==> src/rtl/capture_sequencer.sv <==
// ------------------------------------------------------------------
// capture_sequencer: arm / trigger / capture / readout control FSM
// Rev 1.0
// ------------------------------------------------------------------
`default_nettype none

module capture_sequencer #(
  parameter int CNT_W = 11
) (
  input  logic             clk,
  input  logic             rst,
  input  logic             arm,
  input  logic             abort,
  input  logic             auto_rearm,
  input  logic [CNT_W-1:0] post_len,
  input  logic             sample_valid,
  input  logic             trigger_hit,
  input  logic             FIFO_wrfull,
  input  logic             FIFO_rdempty,
  input  logic             readout_idle,
  output logic             FIFO_wrreq,
  output logic             triggerBlock_Syncrst,
  output logic [CNT_W-1:0] sample_count,
  output logic             truncated,
  output logic             capture_done,
  output logic [4:0]       state_debug
);

  typedef enum logic [4:0] {
    S_IDLE    = 5'b00001,
    S_CLEAR   = 5'b00010,
    S_ARMED   = 5'b00100,
    S_CAPTURE = 5'b01000,
    S_READOUT = 5'b10000
  } state_e;

  localparam logic [CNT_W-1:0] CNT_MAX = '1;

  state_e           state_q, state_d;
  logic [CNT_W-1:0] len_q, len_d;
  logic [CNT_W-1:0] cnt_q, cnt_d;
  logic             trunc_q, trunc_d;
  logic [CNT_W-1:0] cnt_inc;
  logic             len_nz;
  logic             done_write;

  always_ff @(posedge clk) begin
    if (rst) begin
      state_q <= S_IDLE;
      len_q   <= '0;
      cnt_q   <= '0;
      trunc_q <= 1'b0;
    end else begin
      state_q <= state_d;
      len_q   <= len_d;
      cnt_q   <= cnt_d;
      trunc_q <= trunc_d;
    end
  end

  always_comb begin
    state_d              = state_q;
    len_d                = len_q;
    cnt_d                = cnt_q;
    trunc_d              = trunc_q;
    FIFO_wrreq           = 1'b0;
    triggerBlock_Syncrst = 1'b0;
    capture_done         = 1'b0;
    done_write           = 1'b0;
    len_nz               = (len_q != '0);
    // Saturating increment: the counter sticks at all-ones instead of wrapping.
    cnt_inc              = (cnt_q == CNT_MAX) ? cnt_q : cnt_q + 1'b1;

    case (state_q)
      S_IDLE: begin
        if (arm && !abort) begin
          state_d = S_CLEAR;
          len_d   = post_len;
          cnt_d   = '0;
          trunc_d = 1'b0;
        end
      end
      S_CLEAR: begin
        triggerBlock_Syncrst = 1'b1;
        state_d = abort ? S_IDLE : S_ARMED;
      end
      S_ARMED: begin
        if (abort)
          state_d = S_IDLE;
        else if (trigger_hit)
          state_d = S_CAPTURE;
      end
      S_CAPTURE: begin
        FIFO_wrreq = sample_valid & ~FIFO_wrfull;
        if (FIFO_wrreq)
          cnt_d = cnt_inc;
        done_write = FIFO_wrreq && len_nz && (cnt_inc == len_q);
        if (abort) begin
          state_d = S_IDLE;
        end else if (done_write) begin
          state_d = S_READOUT;
        end else if (FIFO_wrfull) begin
          state_d = S_READOUT;
          trunc_d = len_nz && (cnt_q < len_q);
        end
      end
      S_READOUT: begin
        // abort is deliberately not honoured here; the readout must drain.
        if (FIFO_rdempty && readout_idle) begin
          capture_done = 1'b1;
          if (auto_rearm) begin
            state_d = S_CLEAR;
            cnt_d   = '0;
            trunc_d = 1'b0;
          end else begin
            state_d = S_IDLE;
          end
        end
      end
      default: state_d = S_IDLE;
    endcase
  end

  assign sample_count = cnt_q;
  assign truncated    = trunc_q;
  assign state_debug  = state_q;

endmodule

`default_nettype wire
==> config.mk <==
export PLATFORM = ihp-sg13g2
export DESIGN_NAME = capture_sequencer
export DESIGN_NICKNAME = d
export VERILOG_FILES = /design/src/rtl/capture_sequencer.sv
export SDC_FILE = /design/constraint.sdc
export NUM_CORES = 1
export LEC_CHECK = 0
export BUFFER_PORTS_ARGS = -buffer_cell sg13g2_buf_2
export CORE_UTILIZATION = 35
export DETAILED_ROUTE_END_ITERATION = 12
export SKIP_CTS_REPAIR_TIMING = 1
export SLEW_MARGIN = 20
export SYNTH_ARGS = -nofsm -noshare
export SYNTH_HDL_FRONTEND = slang
export SYNTH_SLANG_ARGS = --single-unit
==> constraint.sdc <==
create_clock -name clk -period 1.8 [get_ports clk]
set_input_delay 0.36 -clock clk [delete_from_list [all_inputs] [get_ports clk]]
set_output_delay 0.36 -clock clk [all_outputs]
set_load 0.01 [all_outputs]
Word-level counts from Yosys, hierarchy flattened
Index checks and enable logic that the tools add are counted.
{"block": "op_classes", "n_addsub": 1, "div_mod_pow": 0, "n_bitwise": 2, "n_eq_ne": 16, "n_mux": 27, "shift": 0, "mul": 0, "n_reduce_logical": 12, "magnitude_cmp": 1}
{"operator": "two-way mux 11 bit", "n": 5}
{"operator": "two-way mux 5 bit", "n": 7}
{"operator": "case mux 11 bit (3 select lines)", "n": 1}
{"operator": "case mux 5 bit (5 select lines)", "n": 1}
{"operator": "inequality test 2 bit (second input constant)", "n": 7}
{"operator": "adder 11 x 1 -> 11 bit (second input constant)", "n": 1}
{"operator": "== test 11 bit", "n": 1}
{"operator": "== test 11 bit (second input constant)", "n": 1}
{"operator": "< comparator 11 bit", "n": 1}
{"operator": "nonzero test 11 bit", "n": 1}
{"operator": "two-way mux 1 bit", "n": 10}
{"operator": "AND reduction 7 bit", "n": 1}
{"operator": "== test 5 x 1 -> 1 bit (second input constant)", "n": 1}
{"operator": "== test 5 x 2 -> 1 bit (second input constant)", "n": 1}
{"operator": "== test 5 x 3 -> 1 bit (second input constant)", "n": 1}
{"operator": "== test 5 x 4 -> 1 bit (second input constant)", "n": 1}
{"operator": "== test 5 bit (second input constant)", "n": 1}
{"operator": "logical AND 1 bit", "n": 5}
{"operator": "AND reduction 5 bit", "n": 1}
{"operator": "inequality test 4 bit (second input constant)", "n": 1}
{"operator": "AND reduction 4 bit", "n": 1}
{"operator": "two-way mux 3 bit", "n": 1}
{"operator": "inequality test 3 bit (second input constant)", "n": 1}
{"operator": "case mux 1 bit (3 select lines)", "n": 1}
{"operator": "6 further kinds", "n": 6}
{"block": "word_totals", "elab_cells": 63, "ramBits": 0, "latchBits": 0, "memories": 0, "ff_bits": 28, "mem_bits_ro": 0}

Logic depth before layout (Yosys ltp)
{"block": "depth", "word_depth": 7, "ltp_mapped": 11}

Least setup slack after synthesis
Ideal clock, no wire load.
{"block": "synth_path", "path_kind": "reg2reg", "startpoint": "reg cnt_q[1] (netlist: sample_count[1])", "endpoint": "reg state_q[4] (netlist: state_debug[4])", "t_arrival_ns": 1.243, "stages_incl_launch_ff": 8, "slack_ns": 0.435, "setup_time_ns": 0.122, "cell_sequence": "dfrbpq_1 -> buf_16 -> and3_2 -> nand4_1 -> xor2_1 -> a221oi_1 -> a21o_1 -> o21ai_1"}
{"block": "synth_via", "elab_chain_cells": 7, "elab_cells_between_ends": 10, "cone_classes": "1 x add/sub; 3 x eq/ne; 4 x mux; 2 x reduce/logical"}
{"item": "from (decl)", "line": "41", "rtl": "logic [CNT_W-1:0] cnt_q, cnt_d;"}
{"item": "from (signal assigned)", "line": "56", "rtl": "cnt_q <= cnt_d;"}
{"item": "adder 11 x 1 -> 11 bit or == test 11 bit (tied branches)", "line": "72", "rtl": "cnt_inc = (cnt_q == CNT_MAX) ? cnt_q : cnt_q + 1'b1;"}
{"item": "two-way mux 11 bit (*)", "line": "72"}
{"item": "== test 11 bit (*)", "line": "97", "rtl": "done_write = FIFO_wrreq && len_nz && (cnt_inc == len_q);"}
{"item": "logical AND 1 bit (*)", "line": "97"}
{"item": "two-way mux 5 bit", "line": "100", "rtl": "end else if (done_write) begin"}
{"item": "two-way mux 5 bit", "line": "98", "rtl": "if (abort) begin"}
{"item": "case mux 5 bit (5 select lines)", "line": "74", "rtl": "case (state_q)"}
{"item": "to (signal assigned)", "line": "54", "rtl": "state_q <= state_d;"}
{"item": "to (decl)", "line": "39", "rtl": "state_e state_q, state_d;"}
Every way passes the cells marked *; elsewhere a longest branch is shown, timed or not.
A chain may end at the register's enable or synchronous reset.

Worst setup path in the final report
Same ends and word-level chain as after synthesis.

==> flow_summary.json <==
{
  "status": "finished, final reports clean",
  "wl_metal2_microns": 4330,
  "overflow": 0,
  "final_cell_area_sq_mm": 0.00460,
  "power.total_mw": 1.89,
  "finalHoldViolations": 0,
  "hold_class": "primary input to flip-flop",
  "critPathMaxFanout": 8,
  "synthTopCellsByArea": "dfrbpq_1 34%, a21oi_1 6.9%, nand2_1 6.6%",
  "synth.yosys.seq_area_share_pct": 33.9,
  "vias_per_cell": 6.01,
  "grt_pass1_wl_microns": 13700,
  "syn-cell-area_sq_mm": 0.00405,
  "drt_iter0_markers": 146,
  "wl_metal4_microns": 357,
  "die_area_sq_mm": 0.0203,
  "period_minus_slack_ns": 1.61,
  "fillers": 765,
  "synthDistinctLibCells": 32,
  "worst_slew_pin_slew_ns": 0.321,
  "rows": 28,
  "route.metal3.wl_microns": 3730,
  "pin_count": 41,
  "final_util_pct": 40.6,
  "htreeDepth": 2,
  "cts-root-buf": "buf_4",
  "worst_slack_ns": 0.186,
  "path_clk_slew_ns": 0.05,
  "ff2ff_path_depth": 8,
  "synthCells": 309,
  "cp-start-kind": "flip-flop",
  "vdd_drop_max_mv": 6.18,
  "power_density_mw_per_mm2": 410,
  "grt_antenna_before_repair": 0,
  "ys.flop_type": "dfrbpq_1",
  "multiInputGateArea_sq_mm": 0.00233,
  "cts.sink_count": 28,
  "drtPass1Iterations": 4,
  "cp.required_ns": 1.87,
  "relSlewSlack_pct": 87.2,
  "wl_per_cell_microns": 21.8,
  "track_usage_pct": 5.84,
  "fin_setup_tns_ns": 0,
  "slew_violations": 0,
  "die_h_microns": 143,
  "grt_pass1_vias": 2351,
  "start_util_pct": 35.7,
  "dp_slack_ns": 0.209,
  "p_leak_nw": 426,
  "fp.coreArea_sq_mm": 0.0113,
  "stdcell_count": 386,
  "die_w_microns": 143,
  "drv_fanout": 0,
  "taps": 0,
  "port_buffers": 40,
  "synth.top_cell.area_share_pct": 33.9,
  "synth_top_area_cell": "dfrbpq_1",
  "synth.most_common_cell": "nand2_1",
  "rsz0062_at_grt": "false",
  "numCtsBuffers": 5,
  "fin_crit_sh_pct": 89.7,
  "fin_hold_ws_ns": 0.317,
  "maxCapViolations": 0,
  "grt_max_degree": 9,
  "ant_nets": 0,
  "clock_skew_ns": 0.00439,
  "yosysWarnings": 1,
  "syn_to_final_growth_pct": 13.6,
  "drive_above_1_share_pct": 12.2,
  "clock_latency_ns": 0.20,
  "placed_area_sq_mm": 0.00453,
  "setup_viol": 0,
  "place_hpwl_microns": 6830,
  "syn_avg_cell_area_sq_um": 13.1,
  "cts_tree": "built",
  "regArea_sq_mm": 0.00137,
  "dp.cells": 381,
  "place_congestion": 0.458,
  "drc": 0,
  "crit_arrival_ns": 1.69,
  "maxClockFrequency_ghz": 0.620,
  "clk_path_buf_depth": 2,
  "synth_seq_cells": 28,
  "nets": 409,
  "dr_total_vias": 2321,
  "drt-total-wl_microns": 8430,
  "crit_path_end_kind": "flip-flop",
  "hold_depth": 2,
  "crit_type": "flip-flop to flip-flop",
  "synth_commonest_cells": "37 x nand2_1, 31 x a21oi_1, 28 x dfrbpq_1",
  "diodes": 0
}
-- flip-flops by register name (all words and copies together) (netlist names) --
name          flops
state_debug       5
truncated         1
len_q            11
sample_count     11
-- worst paths after layout --
| kind | start | to | slack, ns |
|---|---|---|---|
| min | rst | len_q[10] | 0.32 |
| max | sample_count[1] | state_debug[4] | 0.19 |
| min reg2reg | truncated | truncated | 0.33 |
| max reg2reg | sample_count[1] | state_debug[4] | 0.19 |
-- worst max-delay path: stages, from the launching register on --
cell	delay, ns
dfrbpq_1	0.22
buf_1	0.19
nand4_1	0.20
o21ai_1	0.19
a21oi_1	0.11
nor4_1	0.15
and4_1	0.21
nand4_1	0.11
o21ai_1	0.11
-- layout by cell type (no fill, tap or decap), types with 11 or more instances in the layout --
cell,count
tiehi,28
nor2b_1,12
a21oi_1,31
nand3_1,20
nor2_1,27
inv_1,14
nand2_1,37
buf_1,24
o21ai_1,25
dfrbpq_1,28
buf_2,41
nand2b_1,13
nor3_1,11
-- routing by layer --
layer,GRT usage (%),share of wire (%)
Metal3,9.09,44
Metal4,0.0692,4.2
Metal5,0,0.14
Metal2,14.9,51
-- cell type report --
class | instances | share of cell area (%)
tie | 28 | 4.42
clock buffer | 5 | 1.58
timing repair buffer | 65 | 11.9
multi-input combinational | 246 | 50.6
sequential | 28 | 29.8
inverter | 14 | 1.66
-- power by group --
part | switching [mW] | internal, mW | total [mW]
Clock | 0.130 | 0.103 | 0.233
Sequential | 0.0655 | 0.937 | 1.00
Combinational | 0.372 | 0.279 | 0.651
Total | 0.567 | 1.32 | 1.89
-- logic make-up (layout without fill, tap and decap cells) --
logic type / count (synthesis) / after routing / share of synthesized area [%]
XOR/XNOR: 11 / 11 / 3.94
AO/OA/AOI/OAI: 74 / 74 / 18.0
multiplexers: 1 / 1 / 0.448
AND/OR/NAND/NOR: 160 / 160 / 35.1
flip-flops: 28 / 28 / 33.9
other: 1 / 28 / 0.179
buffers and inverters: 34 / 84 / 8.43
No activity file was read; power rests on OpenSTA's default activity.
